**src/rtl/ctrl_pkg.sv**
```systemverilog
// Shared encodings for the ID-stage control unit: opcodes, ALUOp values and
// the bit layout of the control bundle carried into ID/EX.
package ctrl_pkg;

  localparam logic [5:0] OP_RTYPE = 6'b000000;
  localparam logic [5:0] OP_J     = 6'b000010;
  localparam logic [5:0] OP_JAL   = 6'b000011;
  localparam logic [5:0] OP_BEQ   = 6'b000100;
  localparam logic [5:0] OP_BNE   = 6'b000101;
  localparam logic [5:0] OP_ADDI  = 6'b001000;
  localparam logic [5:0] OP_SLTI  = 6'b001010;
  localparam logic [5:0] OP_ANDI  = 6'b001100;
  localparam logic [5:0] OP_ORI   = 6'b001101;
  localparam logic [5:0] OP_LUI   = 6'b001111;
  localparam logic [5:0] OP_LW    = 6'b100011;
  localparam logic [5:0] OP_SW    = 6'b101011;

  localparam logic [2:0] ALUOP_ADD   = 3'd0;
  localparam logic [2:0] ALUOP_SUB   = 3'd1;
  localparam logic [2:0] ALUOP_FUNCT = 3'd2;
  localparam logic [2:0] ALUOP_AND   = 3'd3;
  localparam logic [2:0] ALUOP_OR    = 3'd4;
  localparam logic [2:0] ALUOP_SLT   = 3'd5;
  localparam logic [2:0] ALUOP_LUI   = 3'd6;

  localparam int CB_REGWRITE  = 0;
  localparam int CB_MEMTOREG  = 1;
  localparam int CB_BRANCH    = 2;
  localparam int CB_BRANCHNE  = 3;
  localparam int CB_MEMREAD   = 4;
  localparam int CB_MEMWRITE  = 5;
  localparam int CB_REGDST    = 6;
  localparam int CB_ALUSRC    = 7;
  localparam int CB_EXTOP     = 8;
  localparam int CB_JUMP      = 9;
  localparam int CB_LINK      = 10;
  localparam int CB_ALUOP_LSB = 11;
  localparam int CB_W         = 14;

  typedef logic [CB_W-1:0] ctrl_bundle_t;

  // Instructions whose rt field is a source operand (not a destination).
  function automatic logic uses_rt_f(input logic [5:0] op);
    return (op == OP_RTYPE) || (op == OP_SW) || (op == OP_BEQ) || (op == OP_BNE);
  endfunction

endpackage

```
**src/rtl/pipe_control_unit_if.sv**
```systemverilog
// IF/ID-side inputs and ID/EX control outputs of the control unit.
interface pipe_control_unit_if #(
  parameter int ALUOP_W = 3
);
  logic               instr_valid;
  logic [5:0]         opcode;
  logic [4:0]         rs;
  logic [4:0]         rt;
  logic               stall_in;
  logic               flush_in;
  logic               wb_RegWrite_out;
  logic               wb_MemtoReg_out;
  logic               m_Branch_out;
  logic               m_BranchNe_out;
  logic               m_MemRead_out;
  logic               m_MemWrite_out;
  logic               ex_RegDst_out;
  logic               ex_ALUSrc_out;
  logic               ex_ExtOp_out;
  logic [ALUOP_W-1:0] ex_ALUOp_out;
  logic               id_Jump_out;
  logic               wb_Link_out;
  logic               ctrl_valid_out;
  logic               hazard_stall_out;
  logic               illegal_op_out;
  logic               illegal_sticky_out;

  modport slave (
    input  instr_valid, opcode, rs, rt, stall_in, flush_in,
    output wb_RegWrite_out, wb_MemtoReg_out, m_Branch_out, m_BranchNe_out,
           m_MemRead_out, m_MemWrite_out, ex_RegDst_out, ex_ALUSrc_out,
           ex_ExtOp_out, ex_ALUOp_out, id_Jump_out, wb_Link_out,
           ctrl_valid_out, hazard_stall_out, illegal_op_out, illegal_sticky_out
  );

  modport master (
    output instr_valid, opcode, rs, rt, stall_in, flush_in,
    input  wb_RegWrite_out, wb_MemtoReg_out, m_Branch_out, m_BranchNe_out,
           m_MemRead_out, m_MemWrite_out, ex_RegDst_out, ex_ALUSrc_out,
           ex_ExtOp_out, ex_ALUOp_out, id_Jump_out, wb_Link_out,
           ctrl_valid_out, hazard_stall_out, illegal_op_out, illegal_sticky_out
  );
endinterface

```
**src/rtl/ctrl_decoder.sv**
```systemverilog
// Combinational opcode -> control bundle decode with legality and rt-use flags.
module ctrl_decoder
  import ctrl_pkg::*;
(
  input  logic [5:0]   opcode,
  output ctrl_bundle_t bundle,
  output logic         legal,
  output logic         uses_rt
);

  always_comb begin
    bundle  = '0;
    legal   = 1'b1;
    uses_rt = uses_rt_f(opcode);
    case (opcode)
      OP_RTYPE: begin
        bundle[CB_REGWRITE]        = 1'b1;
        bundle[CB_REGDST]          = 1'b1;
        bundle[CB_ALUOP_LSB +: 3]  = ALUOP_FUNCT;
      end
      OP_LW: begin
        bundle[CB_REGWRITE] = 1'b1;
        bundle[CB_MEMTOREG] = 1'b1;
        bundle[CB_MEMREAD]  = 1'b1;
        bundle[CB_ALUSRC]   = 1'b1;
        bundle[CB_EXTOP]    = 1'b1;
        bundle[CB_ALUOP_LSB +: 3] = ALUOP_ADD;
      end
      OP_SW: begin
        bundle[CB_MEMWRITE] = 1'b1;
        bundle[CB_ALUSRC]   = 1'b1;
        bundle[CB_EXTOP]    = 1'b1;
        bundle[CB_ALUOP_LSB +: 3] = ALUOP_ADD;
      end
      OP_BEQ: begin
        bundle[CB_BRANCH] = 1'b1;
        bundle[CB_EXTOP]  = 1'b1;
        bundle[CB_ALUOP_LSB +: 3] = ALUOP_SUB;
      end
      OP_BNE: begin
        bundle[CB_BRANCHNE] = 1'b1;
        bundle[CB_EXTOP]    = 1'b1;
        bundle[CB_ALUOP_LSB +: 3] = ALUOP_SUB;
      end
      OP_ADDI: begin
        bundle[CB_REGWRITE] = 1'b1;
        bundle[CB_ALUSRC]   = 1'b1;
        bundle[CB_EXTOP]    = 1'b1;
        bundle[CB_ALUOP_LSB +: 3] = ALUOP_ADD;
      end
      OP_ANDI: begin
        bundle[CB_REGWRITE] = 1'b1;
        bundle[CB_ALUSRC]   = 1'b1;
        bundle[CB_ALUOP_LSB +: 3] = ALUOP_AND;
      end
      OP_ORI: begin
        bundle[CB_REGWRITE] = 1'b1;
        bundle[CB_ALUSRC]   = 1'b1;
        bundle[CB_ALUOP_LSB +: 3] = ALUOP_OR;
      end
      OP_SLTI: begin
        bundle[CB_REGWRITE] = 1'b1;
        bundle[CB_ALUSRC]   = 1'b1;
        bundle[CB_EXTOP]    = 1'b1;
        bundle[CB_ALUOP_LSB +: 3] = ALUOP_SLT;
      end
      OP_LUI: begin
        bundle[CB_REGWRITE] = 1'b1;
        bundle[CB_ALUSRC]   = 1'b1;
        bundle[CB_ALUOP_LSB +: 3] = ALUOP_LUI;
      end
      OP_J: begin
        bundle[CB_JUMP] = 1'b1;
      end
      OP_JAL: begin
        bundle[CB_REGWRITE] = 1'b1;
        bundle[CB_JUMP]     = 1'b1;
        bundle[CB_LINK]     = 1'b1;
      end
      default: legal = 1'b0;
    endcase
  end

endmodule

```
**src/rtl/pipe_control_unit.sv**
```systemverilog
// ID-stage control unit: registers the decoded bundle into ID/EX and applies
// reset/flush/stall/load-use/valid priority plus illegal-opcode reporting.
module pipe_control_unit
  import ctrl_pkg::*;
#(
  parameter int B         = 32,
  parameter int ALUOP_W   = 3,
  parameter bit HAZARD_EN = 1'b1
) (
  input logic                 clk,
  input logic                 reset_n,
  pipe_control_unit_if.slave  bus
);

  if (ALUOP_W < 3 || B < 32) begin : g_bad_param
    $error("pipe_control_unit: ALUOP_W must be >= 3 and B >= 32");
  end

  ctrl_bundle_t dec_bundle;
  logic         dec_legal;
  logic         dec_uses_rt;

  ctrl_decoder u_dec (
    .opcode  (bus.opcode),
    .bundle  (dec_bundle),
    .legal   (dec_legal),
    .uses_rt (dec_uses_rt)
  );

  ctrl_bundle_t bundle_q, bundle_d;
  logic         valid_q, valid_d;
  logic [4:0]   ex_rt_q, ex_rt_d;
  logic         illegal_q, illegal_d;
  logic         sticky_q, sticky_d;
  logic         hazard;

  // Load in EX whose destination feeds a source of the instruction in ID.
  always_comb begin
    hazard = HAZARD_EN && bus.instr_valid && valid_q && bundle_q[CB_MEMREAD] &&
             (ex_rt_q != 5'd0) &&
             ((ex_rt_q == bus.rs) || (dec_uses_rt && (ex_rt_q == bus.rt)));
  end

  always_comb begin
    bundle_d  = bundle_q;
    valid_d   = valid_q;
    ex_rt_d   = ex_rt_q;
    illegal_d = illegal_q;
    sticky_d  = sticky_q;
    if (bus.flush_in) begin
      bundle_d  = '0;
      valid_d   = 1'b0;
      illegal_d = 1'b0;
    end else if (bus.stall_in) begin
      // hold everything, including the pulse and ex_rt
    end else if (hazard || !bus.instr_valid) begin
      bundle_d  = '0;
      valid_d   = 1'b0;
      illegal_d = 1'b0;
    end else if (!dec_legal) begin
      bundle_d  = '0;
      valid_d   = 1'b0;
      illegal_d = 1'b1;
      sticky_d  = 1'b1;
    end else begin
      bundle_d  = dec_bundle;
      valid_d   = 1'b1;
      ex_rt_d   = bus.rt;
      illegal_d = 1'b0;
    end
  end

  always_ff @(posedge clk) begin
    if (!reset_n) begin
      bundle_q  <= '0;
      valid_q   <= 1'b0;
      ex_rt_q   <= 5'd0;
      illegal_q <= 1'b0;
      sticky_q  <= 1'b0;
    end else begin
      bundle_q  <= bundle_d;
      valid_q   <= valid_d;
      ex_rt_q   <= ex_rt_d;
      illegal_q <= illegal_d;
      sticky_q  <= sticky_d;
    end
  end

  assign bus.wb_RegWrite_out    = bundle_q[CB_REGWRITE];
  assign bus.wb_MemtoReg_out    = bundle_q[CB_MEMTOREG];
  assign bus.m_Branch_out       = bundle_q[CB_BRANCH];
  assign bus.m_BranchNe_out     = bundle_q[CB_BRANCHNE];
  assign bus.m_MemRead_out      = bundle_q[CB_MEMREAD];
  assign bus.m_MemWrite_out     = bundle_q[CB_MEMWRITE];
  assign bus.ex_RegDst_out      = bundle_q[CB_REGDST];
  assign bus.ex_ALUSrc_out      = bundle_q[CB_ALUSRC];
  assign bus.ex_ExtOp_out       = bundle_q[CB_EXTOP];
  assign bus.ex_ALUOp_out       = ALUOP_W'(bundle_q[CB_ALUOP_LSB +: 3]);
  assign bus.id_Jump_out        = bundle_q[CB_JUMP];
  assign bus.wb_Link_out        = bundle_q[CB_LINK];
  assign bus.ctrl_valid_out     = valid_q;
  assign bus.hazard_stall_out   = hazard;
  assign bus.illegal_op_out     = illegal_q;
  assign bus.illegal_sticky_out = sticky_q;

endmodule

```
**src/flat_wrapper.sv**
```systemverilog
// flat-port wrapper written by rule: the top's interface ports become plain ports
module pipe_control_unit_flat import ctrl_pkg::*;
#(
  parameter int B         = 32,
  parameter int ALUOP_W   = 3,
  parameter bit HAZARD_EN = 1'b1
)
  (clk, reset_n, bus_instr_valid, bus_opcode, bus_rs, bus_rt, bus_stall_in, bus_flush_in, bus_wb_RegWrite_out, bus_wb_MemtoReg_out, bus_m_Branch_out, bus_m_BranchNe_out, bus_m_MemRead_out, bus_m_MemWrite_out, bus_ex_RegDst_out, bus_ex_ALUSrc_out, bus_ex_ExtOp_out, bus_ex_ALUOp_out, bus_id_Jump_out, bus_wb_Link_out, bus_ctrl_valid_out, bus_hazard_stall_out, bus_illegal_op_out, bus_illegal_sticky_out);
  pipe_control_unit_if #(.ALUOP_W(ALUOP_W)) bus_i ();
  input logic clk;
  input logic reset_n;
  input wire logic [$bits(bus_i.instr_valid)-1:0] bus_instr_valid;
  input wire logic [$bits(bus_i.opcode)-1:0] bus_opcode;
  input wire logic [$bits(bus_i.rs)-1:0] bus_rs;
  input wire logic [$bits(bus_i.rt)-1:0] bus_rt;
  input wire logic [$bits(bus_i.stall_in)-1:0] bus_stall_in;
  input wire logic [$bits(bus_i.flush_in)-1:0] bus_flush_in;
  output wire logic [$bits(bus_i.wb_RegWrite_out)-1:0] bus_wb_RegWrite_out;
  output wire logic [$bits(bus_i.wb_MemtoReg_out)-1:0] bus_wb_MemtoReg_out;
  output wire logic [$bits(bus_i.m_Branch_out)-1:0] bus_m_Branch_out;
  output wire logic [$bits(bus_i.m_BranchNe_out)-1:0] bus_m_BranchNe_out;
  output wire logic [$bits(bus_i.m_MemRead_out)-1:0] bus_m_MemRead_out;
  output wire logic [$bits(bus_i.m_MemWrite_out)-1:0] bus_m_MemWrite_out;
  output wire logic [$bits(bus_i.ex_RegDst_out)-1:0] bus_ex_RegDst_out;
  output wire logic [$bits(bus_i.ex_ALUSrc_out)-1:0] bus_ex_ALUSrc_out;
  output wire logic [$bits(bus_i.ex_ExtOp_out)-1:0] bus_ex_ExtOp_out;
  output wire logic [$bits(bus_i.ex_ALUOp_out)-1:0] bus_ex_ALUOp_out;
  output wire logic [$bits(bus_i.id_Jump_out)-1:0] bus_id_Jump_out;
  output wire logic [$bits(bus_i.wb_Link_out)-1:0] bus_wb_Link_out;
  output wire logic [$bits(bus_i.ctrl_valid_out)-1:0] bus_ctrl_valid_out;
  output wire logic [$bits(bus_i.hazard_stall_out)-1:0] bus_hazard_stall_out;
  output wire logic [$bits(bus_i.illegal_op_out)-1:0] bus_illegal_op_out;
  output wire logic [$bits(bus_i.illegal_sticky_out)-1:0] bus_illegal_sticky_out;
  assign bus_i.instr_valid = bus_instr_valid;
  assign bus_i.opcode = bus_opcode;
  assign bus_i.rs = bus_rs;
  assign bus_i.rt = bus_rt;
  assign bus_i.stall_in = bus_stall_in;
  assign bus_i.flush_in = bus_flush_in;
  assign bus_wb_RegWrite_out = bus_i.wb_RegWrite_out;
  assign bus_wb_MemtoReg_out = bus_i.wb_MemtoReg_out;
  assign bus_m_Branch_out = bus_i.m_Branch_out;
  assign bus_m_BranchNe_out = bus_i.m_BranchNe_out;
  assign bus_m_MemRead_out = bus_i.m_MemRead_out;
  assign bus_m_MemWrite_out = bus_i.m_MemWrite_out;
  assign bus_ex_RegDst_out = bus_i.ex_RegDst_out;
  assign bus_ex_ALUSrc_out = bus_i.ex_ALUSrc_out;
  assign bus_ex_ExtOp_out = bus_i.ex_ExtOp_out;
  assign bus_ex_ALUOp_out = bus_i.ex_ALUOp_out;
  assign bus_id_Jump_out = bus_i.id_Jump_out;
  assign bus_wb_Link_out = bus_i.wb_Link_out;
  assign bus_ctrl_valid_out = bus_i.ctrl_valid_out;
  assign bus_hazard_stall_out = bus_i.hazard_stall_out;
  assign bus_illegal_op_out = bus_i.illegal_op_out;
  assign bus_illegal_sticky_out = bus_i.illegal_sticky_out;
  pipe_control_unit #(.B(B), .ALUOP_W(ALUOP_W), .HAZARD_EN(HAZARD_EN)) u_core (.clk(clk), .reset_n(reset_n), .bus(bus_i));
endmodule
```
**config.mk**
```make
export PLATFORM = asap7
export DESIGN_NAME = pipe_control_unit_flat
export DESIGN_NICKNAME = d
export VERILOG_FILES = /design/src/rtl/ctrl_pkg.sv /design/src/rtl/pipe_control_unit_if.sv /design/src/rtl/ctrl_decoder.sv /design/src/rtl/pipe_control_unit.sv /design/src/flat_wrapper.sv
export SDC_FILE = /design/constraint.sdc
export NUM_CORES = 1
export LEC_CHECK = 0
export ABC_AREA = 1
export BUFFER_PORTS_ARGS = -buffer_cell BUFx2_ASAP7_75t_R
export CORE_MARGIN = 2
export CORE_UTILIZATION = 61
export CORNER = BC
export CTS_BUF_LIST = BUFx2_ASAP7_75t_R
export DETAILED_ROUTE_END_ITERATION = 8
export PLACE_DENSITY = 0.9
export REMOVE_ABC_BUFFERS = 1
export SLEW_MARGIN = 30
export SYNTH_ARGS = -nofsm -noshare
export SYNTH_HDL_FRONTEND = slang
export SYNTH_SLANG_ARGS = --single-unit
```
**constraint.sdc**
```tcl
# times in ps, capacitances in fF
create_clock -name clk -period 561 [get_ports clk]
set_input_delay 84.15 -clock clk [delete_from_list [all_inputs] [get_ports clk]]
set_output_delay 84.15 -clock clk [all_outputs]
set_load 1 [all_outputs]
```
==> results of run 1 <==
where the power goes:
part	total (mW)	switching (mW)	internal [mW]	leakage [nW]
sequential	0.0578	0.000627	0.0571	3.46
clock	0.0267	0.0171	0.00956	0.174
combinational	0.0270	0.0161	0.0108	12.9
total	0.111	0.0339	0.0775	16.5
registers in the layout (all words and copies together) (netlist names):
signal	count
u_core.bundle_q	13
u_core.ex_rt_q	5
u_core.bus.ctrl_valid_out	1
u_core.bus.illegal_op_out	1
u_core.bus.illegal_sticky_out	1
layout by cell type (no fill, tap or decap):
| cell | n |
|---|---|
| DFFHQNx1 | 21 |
| AOI21x1 | 11 |
| OAI21x1 | 6 |
| XNOR2x2 | 8 |
| INVx2 | 1 |
| NAND3x2 | 2 |
| BUFx2 | 42 |
| OA21x2 | 8 |
| NOR2x1 | 23 |
| INVx1 | 30 |
| AND5x1 | 1 |
| NAND2x2 | 3 |
| NOR2x2 | 10 |
| AND2x2 | 11 |
| AND4x2 | 1 |
| NAND3x1 | 9 |
| NAND2x1 | 24 |
| INVx4 | 1 |
| AO21x1 | 4 |
| AND3x1 | 5 |
| XOR2x2 | 2 |
worst paths after layout:
path                            slack [ps]  cells after the start                                          to                                       start
worst max-delay path                   270                      9                        bus_hazard_stall_out                               bus_opcode[3]
worst min-delay path                    37                      1  u_core.bus.illegal_sticky_out$_SDFFE_PN0P_  u_core.bus.illegal_sticky_out$_SDFFE_PN0P_
worst max register to register         336                      9            u_core.bundle_q[12]$_SDFFE_PP0N_              u_core.ex_rt_q[1]$_SDFFE_PN0P_
worst min register to register          37                      1  u_core.bus.illegal_sticky_out$_SDFFE_PN0P_  u_core.bus.illegal_sticky_out$_SDFFE_PN0P_
area by class of cell:
class                   instances  area (um2)
clock buffers                   4      0.2916
inverters                      32       1.458
fillers                       178       7.698
flip-flops and latches         21       6.124
well taps                      42       1.225
repair buffers                 38       2.770
multi-input cells             128       14.42
critical path: cells and delay by family:
family / cells / cell delay, ps
AOI/OAI and AO/OA: 1 / 10
buffers and inverters: 4 / 54
and+or+nand+nor: 4 / 57
cell families after synthesis:
group	count (synthesis)	synth area share
flip-flops	21	0.2729
XOR/XNOR	10	0.07147
AND/OR/NAND/NOR	89	0.4308
AO/OA/AOI/OAI	29	0.1404
buffers and inverters	37	0.08447
metal layers:
layer  routed length [um]  part of all wire  track usage  vias up
M4                     31             0.077      0.01287       23
M2                    136              0.34      0.09499      759
M7                      0                 0            0        -
M1                      -                 -            -      643
M3                    212              0.53       0.1133       67
M6                      0                 0            0        0
M5                     21             0.052      0.02358        0
through the flow:
stage	instances	utilization	total power, mW
3_5_place_dp	261	0.7649	0.08723
5_1_grt	265	0.7735	0.1151
4_1_cts	265	0.7735	0.1120
3_3_place_gp	261	0.7649	0.08672
2_1_floorplan	181	-	0.07901
6_report	265	0.7735	0.1115
==> flow_metrics.tcl, run 1 <==
set metrics [dict create \
    cts_setup_buffers 0 \
    wl_um 401 \
    die_area_um2 101.3 \
    maxSlewViolCount 0 \
    hpwl_um 364.7 \
    power.leakage_nw 16.50 \
    async_flop_share 0 \
    portBuffers 38 \
    rsz0062_at_grt "no" \
    finalHoldViolCount 0 \
    die_w_um 10.07 \
    synth_cells 186 \
    num_vias 1492 \
    rows 21 \
    core-area_um2 33.99 \
    synth_ff_type "DFFHQNx1" \
    overflow 0 \
    initial_core_util 0.6602 \
    cts.sinks 21 \
    finClkSkew_ps 2.468 \
    synth_top_area_share 0.2729 \
    pre_cts_slack_ps 264.5 \
    worst_slack_ps 270.1 \
    clk_pin_slew_ps 26 \
    critical_path_class "input port to primary output" \
    post-route-period-util 0.5185 \
    syn_area_per_cell_um2 0.1206 \
    grt_usage 0.05073 \
    wl_per_cell_um 1.513 \
    clk_path_buf_depth 2 \
    worst_path_most_repeated_cell "BUFx2" \
    start_kind "input port" \
    yosysMostFrequentCell "INVx1" \
    final_nets 245 \
    setup_violations 0 \
    cp_slowest_cell "AND2x2" \
    die_h_um 10.07 \
    seq_area_frac_synth 0.2729 \
    drive_gt1_frac 0.3991 \
    cts-resized-gates 0 \
    synth-warning-count 1 \
    drc_errors 0 \
    worst_slew_pin_slew_ps 99.69 \
    drtIter0Drc 25 \
    antenna_left 0 \
    hold_path.class "flop to flop" \
    hold_ws_ps 37.49 \
    finalInstanceArea_um2 26.29 \
    max-vdd-ir-drop_mv 1.205 \
    grt_max_degree 13 \
    ys_top_cells_by_area "DFFHQNx1 27%, NAND2x1 9.4%, NOR2x1 9.0%, NOR2x2 6.5%, NAND3x1 6.4%" \
    tns_ps 0 \
    antenna_cells 0 \
    path_cells "BUFx2, INVx1, NOR2x2, NAND2x2, INVx2, NOR2x1, OAI21x1, AND2x2, BUFx2" \
    pin_count 39 \
    outcome "complete, no violations" \
    power_density_nw_per_um2 4240 \
    cts_root_buf "BUFx2" \
    yosys_register_bits 21 \
    critPathRequiredTime_ps 477 \
    cts_made_buffers 3 \
    grt_pass1_wl_um 669 \
    cts_tree "built" \
    netlist_area_um2 22.44 \
    clock.fmax_mhz 3438 \
    firstDrtPassIters 2 \
    area_growth_syn_to_layout_pct 17.15 \
    gp_congestion 0.5358 \
    grt_pass1_vias 1480 \
    place_area_um2 26.00 \
    synth_cell_types 22 \
    synthTopCellsByCount "30 x INVx1, 24 x NAND2x1, 23 x NOR2x1, 21 x DFFHQNx1" \
    crit_path_max_incr_delay_ps 17 \
    crit_fanout 4 \
    final.min_clock_period_ps 290.9 \
    max_cap_viol_count 0 \
    h-tree-depth 1 \
    holdBufCountCts 0 \
    worstSetupEndpointType "primary output" \
    clkLatencyLatePin_ps 34 \
    cp_data_arrival_time_ps 207 \
    slew-limit-headroom 0.6885 \
    vias_per_cell 5.630 \
    synth_top_cell_by_area "DFFHQNx1" \
]
Power figures use the tool's default switching activity.
==> run 2, diff against run 1 <==
- ABC_AREA: 1 -> 0
- CORE_UTILIZATION: 61 -> 55
- PLACE_DENSITY: 0.9 -> 0.84
- clock period: 561 -> 270 ps (I/O delays scaled with it)
==> run 2 against run 1 <==
Compared with the run above: via count decreased by 0.40%; die area down 4.6%; worst setup slack worse by 240 ps; non-clock buffer count stayed put; power rose by 95%; utilization is 6.2 points lower; clock skew increased by 0.45 ps; critical path depth shrank 4; final cell count fell by 15%; clock-buffer cell count is 1 lower.
==> flow_metrics.tcl, run 2 <==
set metrics [dict create \
    hpwl_um 344.4 \
    hold_depth 2 \
    cp_data_arrival_time_ps 196 \
    gp_congestion 0.5265 \
    overflow 0 \
    portBuffers 38 \
    yosys_register_bits 21 \
    slew-limit-headroom 0.8703 \
    dp_cells 221 \
    cts_made_buffers 3 \
    cp.buffers_inverters 1 \
    crit_path_max_incr_delay_ps 51 \
    wl_um 407 \
    hold_ws_ps 24.23 \
    cts-resized-gates 0 \
    largest_registers "u_core.bundle_q: 13 flops, u_core.ex_rt_q: 5 flops" \
    synthTopCellsByCount "30 x INVx1, 21 x DFFHQNx1, 13 x AO21x1, 10 x XNOR2x2, 9 x AO32x1" \
    clk_path_buf_depth 2 \
    initial_core_util 0.6047 \
    maxSlewViolCount 0 \
    pre_cts_slack_ps 38.86 \
    holdBufCountCts 0 \
    cp.depth 5 \
    tns_ps 0 \
    grt_usage 0.05121 \
    finClkSkew_ps 2.920 \
    worstSetupEndpointType "primary output" \
    drtIter0Drc 44 \
    grt_pass1_vias 1447 \
    yosysMostFrequentCell "INVx1" \
    firstDrtPassIters 4 \
    seq_area_frac_synth 0.3276 \
    clkPwrFrac 0.247 \
    utilization 0.7118 \
    area_growth_syn_to_layout_pct 17.70 \
    sw_frac_of_total 0.2816 \
    cp_slowest_cell "DFFHQNx1" \
    clk_pin_slew_ps 27 \
    die_area_um2 96.61 \
    synth-warning-count 1 \
    synth_top_area_share 0.3276 \
    multi_input_area_um2 10.29 \
    synth_ff_type "DFFHQNx1" \
    vias_per_cell 6.604 \
    most-common-layout-cells "41 x BUFx2, 30 x INVx1, 21 x DFFHQNx1" \
    die_h_um 9.829 \
    core-area_um2 30.91 \
    syn_area_per_cell_um2 0.1230 \
    outcome "complete, no violations" \
    critical_path_class "flop to primary output" \
    power.leakage_nw 14.03 \
    cts.sinks 21 \
    rsz0062_at_grt "no" \
    pin_count 39 \
    netlist_area_um2 18.69 \
    final.min_clock_period_ps 236.3 \
    seqPwrFrac 0.549 \
    register_area_um2 6.124 \
    post-route-period-util 0.8750 \
    num_vias 1486 \
    worst_slack_ps 33.74 \
    path_cells "AND5x1, OR4x2, AO21x2, OAI22x1, BUFx2" \
    setup_violations 0 \
    antenna_left 0 \
    drc_errors 0 \
    final_nets 207 \
    p_int_mw 0.1561 \
    cts_root_buf "BUFx2" \
    hold_path.class "input port to flop" \
    synth_cell_types 32 \
    p_switching_mw 0.06120 \
    cts_setup_buffers 0 \
    die_w_um 9.829 \
    worst_slew_pin_slew_ps 41.51 \
    cts_tree "built" \
    synth_cells 152 \
    largest_reg_flops 13 \
    crit_fanout 4 \
    drive_gt1_frac 0.4432 \
    reg2regPathDepth 6 \
    fillCellCount 165 \
    rows 20 \
    ys_top_cells_by_area "DFFHQNx1 33%, XNOR2x2 8.6%, INVx1 7.0%, AO21x1 6.1%, AO32x1 5.6%" \
    max-vdd-ir-drop_mv 5.083 \
    clkLatencyLatePin_ps 35 \
    synth_top_cell_by_area "DFFHQNx1" \
    finalHoldViolCount 0 \
    combPwrFrac 0.204 \
    cpLargestDelayFamily "simple AND/OR/NAND/NOR gates" \
    final_common_cell "BUFx2" \
    antenna_cells 0 \
    power_density_nw_per_um2 9878 \
    stdcell_count 225 \
    async_flop_share 0 \
    h-tree-depth 1 \
    regMostFlops "u_core.bundle_q" \
    grt_pass1_wl_um 662 \
    grt_max_degree 16 \
    max_cap_viol_count 0 \
    clock.fmax_mhz 4233 \
    start_kind "flop" \
    critPathRequiredTime_ps 230 \
    wl_per_cell_um 1.809 \
]
==> run 2: cell count changes in the layout (fill, tap and decap cells not counted), moves of 3 or more <==
cell,delta
AND5x1,+4
NAND2x1,-22
OR3x1,+4
OA211x2,+7
AO21x1,+9
AO33x2,+3
NAND3x1,-8
NOR2x1,-18
AO32x1,+9
AND2x2,-4
AOI21x1,-11
OAI21x1,-5
NOR2x2,-10
==> run 2: area by class of cell <==
class / instances / area share
Timing Repair Buffer: 38 / 0.1259
Inverter: 31 / 0.06229
Clock inverter: 1 / 0.002651
Multi-Input combinational cell: 91 / 0.4679
Tap cell: 40 / 0.05302
Sequential cell: 21 / 0.2783
Clock buffer: 3 / 0.009940
==> run 2: cell families (layout without fill, tap and decap cells) <==
kind of cell,Yosys count,count (layout),share of synthesized area
AOI/OAI and AO/OA,43,43,0.2543
buffers and inverters,40,73,0.1217
and+or+nand+nor,38,38,0.2106
DFF,21,21,0.3276
xor gates and xnor gates,10,10,0.08580
==> run 2: power groups by stage <==
stage | Clock [mW] | Combinational [mW] | Sequential [mW]
3_3_place_gp | 0 | 0.0434 | 0.124
5_1_grt | 0.0589 | 0.0460 | 0.120
4_1_cts | 0.0539 | 0.0442 | 0.119
2_1_floorplan | 0 | 0.0274 | 0.124
6_report | 0.0536 | 0.0443 | 0.119
3_5_place_dp | 0 | 0.0441 | 0.124
==> run 2: worst paths after layout <==
| path | to | start | slack [ps] |
|---|---|---|---|
| worst min register to register | u_core.bundle_q[9]$_SDFFE_PP0N_ | u_core.bundle_q[9]$_SDFFE_PP0N_ | 44 |
| worst max-delay path | bus_hazard_stall_out | u_core.ex_rt_q[1]$_SDFFE_PN0P_ | 34 |
| worst min-delay path | u_core.bus.illegal_sticky_out$_SDFFE_PN0P_ | reset_n | 24 |
| worst max register to register | u_core.bus.ctrl_valid_out$_SDFFE_PP0N_ | u_core.ex_rt_q[1]$_SDFFE_PN0P_ | 48 |
==> run 2: stage by stage <==
stage	total power, mW	instance area (um2)
5_1_grt	0.2244	22.00
4_1_cts	0.2175	22.00
3_3_place_gp	0.1675	21.72
6_report	0.2173	22.00
2_1_floorplan	0.1514	17.79
3_5_place_dp	0.1682	21.72
==> run 2: routing by layer <==
| layer | wire length, um | global-route usage | up-vias | share of wire |
|---|---|---|---|---|
| M5 | 26 | 0.02433 | 0 | 0.064 |
| M3 | 194 | 0.1003 | 106 | 0.48 |
| M1 | - | - | 598 | - |
| M4 | 45 | 0.02475 | 30 | 0.11 |
| M2 | 141 | 0.1016 | 752 | 0.35 |
| M6 | 0 | 0 | 0 | 0 |
| M7 | 0 | 0 | - | 0 |
==> run 3, diff against run 2 <==
- CORE_MARGIN: 2 -> 1
==> run 3 against run 2 <==
Compared with the run above: sequential power is essentially flat; global-route usage grew 2.8 points; clock-buffer cell count is the same; worst setup slack lost 0.18 ps; sequential share of layout area shrank 0.11 points; critical path depth is the same; non-clock buffer count is the same; first-iteration DRC count shrank 64%; die area shrank 37%; fmax is essentially flat; flip-flop and latch count is the same; critical endpoint unchanged; highest routed layer unchanged.
==> flow_metrics.tcl, run 3 (synthesis gave the netlist of run 2 again) <==
set metrics [dict create \
    min_to "u_core.bus.illegal_sticky_out$_SDFFE_PN0P_" \
    grt_pass1_wl_um 621 \
    die_h_um 7.829 \
    initial_core_util 0.5706 \
    core-area_um2 32.76 \
    power.total_mw 0.2222 \
    regMostFlops "u_core.bundle_q" \
    clkPwrFrac 0.262 \
    sw_frac_of_total 0.2911 \
    final.min_clock_period_ps 236.4 \
    startpoint "u_core.ex_rt_q[1]$_SDFFE_PN0P_" \
    wl_m4_um 40 \
    fillCellCount 175 \
    die_area_um2 61.29 \
    critPathRequiredTime_ps 230 \
    power.leakage_nw 14.06 \
    cts_root_buf "BUFx2" \
    final_nets 207 \
    drc_errors 0 \
    worst_slew_pin_slew_ps 42.44 \
    crit_fanout 4 \
    clk_path_buf_depth 2 \
    finalHoldViolCount 0 \
    drtIter0Drc 16 \
    pin_count 39 \
    portBuffers 38 \
    grt_pass1_vias 1487 \
    p_int_mw 0.1575 \
    max-vdd-ir-drop_mv 6.630 \
    cts.sinks 21 \
    die_w_um 7.829 \
    cts_tree "built" \
    rsz0062_at_grt "no" \
    cts_setup_buffers 0 \
    clkLatencyLatePin_ps 36 \
    area_growth_syn_to_layout_pct 18.17 \
    pre_cts_slack_ps 38.52 \
    worst_slack_ps 33.56 \
    grt_max_degree 16 \
    min_from "reset_n" \
    hold_path.class "input port to flop" \
    clock.fmax_mhz 4229 \
    final_common_cell "BUFx2" \
    outcome "complete, no violations" \
    finClkSkew_ps 3.506 \
    setup_violations 0 \
    cts-resized-gates 0 \
    holdBufCountCts 0 \
    hpwl_um 296.2 \
    antenna_left 0 \
    wl_m3_um 181 \
    num_vias 1471 \
    p_switching_mw 0.06466 \
    firstDrtPassIters 3 \
    combPwrFrac 0.201 \
    vias_per_cell 6.480 \
    largest_reg_flops 13 \
    wl_m2_um 132 \
    max_cap_viol_count 0 \
    r2r_start "u_core.ex_rt_q[1]$_SDFFE_PN0P_" \
    wl_um 369 \
    post-route-period-util 0.8757 \
    tns_ps 0 \
    rows 21 \
    cts_made_buffers 3 \
    overflow 0 \
    rrSetupSlack_ps 45 \
    wl_per_cell_um 1.626 \
    clk_pin_slew_ps 30 \
    maxSlewViolCount 0 \
    hold_depth 2 \
    reg2regPathDepth 6 \
    most-common-layout-cells "41 x BUFx2, 30 x INVx1, 21 x DFFHQNx1" \
    largest_registers "u_core.bundle_q: 13 flops, u_core.ex_rt_q: 5 flops" \
    reg2reg_to "u_core.bus.ctrl_valid_out$_SDFFE_PP0N_" \
    cp_data_arrival_time_ps 196 \
    stdcell_count 227 \
    slew-limit-headroom 0.8674 \
    worstSetupEndpointType "primary output" \
    power_density_nw_per_um2 10060 \
    grt_usage 0.07923 \
    dp_cells 223 \
    gp_congestion 0.4894 \
    drive_gt1_frac 0.4432 \
    seqPwrFrac 0.538 \
    critical_path_class "flop to primary output" \
    start_kind "flop" \
    h-tree-depth 1 \
    antenna_cells 0 \
]
-- run 3: cell count changes in the layout (fill, tap and decap cells not counted) --
cell / delta
INVx2: -1
INVx4: +1
-- run 3: layer usage --
metal  track usage  vias up  share of wire
M6               0        0              0
M1               -      599              -
M5         0.02017        0          0.038
M4         0.02986       24           0.11
M3          0.1756       99           0.49
M2          0.1590      749           0.36
M7               0        -              0
-- run 3: worst max path at each step --
| stage | end | slack, ps | cells past startpoint |
|---|---|---|---|
| finish | bus_hazard_stall_out | 34 | 5 |
| global route | bus_hazard_stall_out | 29 | 5 |
| CTS | bus_hazard_stall_out | 34 | 5 |
| detailed placement | u_core.bundle_q[11]$_SDFFE_PP0N_ | 39 | 7 |
| global placement | u_core.bus.illegal_op_out$_SDFFE_PP0N_ | 42 | 7 |
| floorplan | u_core.bus.illegal_op_out$_SDFFE_PP0N_ | 60 | 6 |
-- run 3: critical path, cell delays in order, from the launching register on --
cell and delay [ps]:
DFFHQNx1 52, XNOR2x2 28, OR4x1 27, OR3x1 25, OAI22x1 12, BUFx2 16
-- run 3: power groups by stage --
stage / clock network, mW / registers, mW / logic, mW
after floorplan: 0 / 0.124 / 0.0274
after global placement: 0 / 0.124 / 0.0432
after detailed placement: 0 / 0.124 / 0.0441
after global routing: 0.0607 / 0.120 / 0.0462
final: 0.0581 / 0.119 / 0.0446
after CTS: 0.0581 / 0.119 / 0.0443
-- run 3: cell type report --
class	instances	area [um2]	share of cell area
multi-input cells	91	10.29	0.4660
flip-flops and latches	21	6.124	0.2772
repair buffers	38	2.770	0.1254
inverters	31	1.371	0.06205
well taps	42	1.225	0.05545
clock buffers	3	0.2187	0.009901
clock inverters	1	0.08748	0.003960
-- run 3: metrics by stage --
step | util | hold WS (ps) | cell area [um2]
after floorplan | - | 44.55 | 17.79
after global placement | 0.6649 | 43.66 | 21.78
after detailed placement | 0.6649 | 43.94 | 21.78
after CTS | 0.6742 | 23.11 | 22.09
after global routing | 0.6742 | 23.41 | 22.09
final | 0.6742 | 23.36 | 22.09
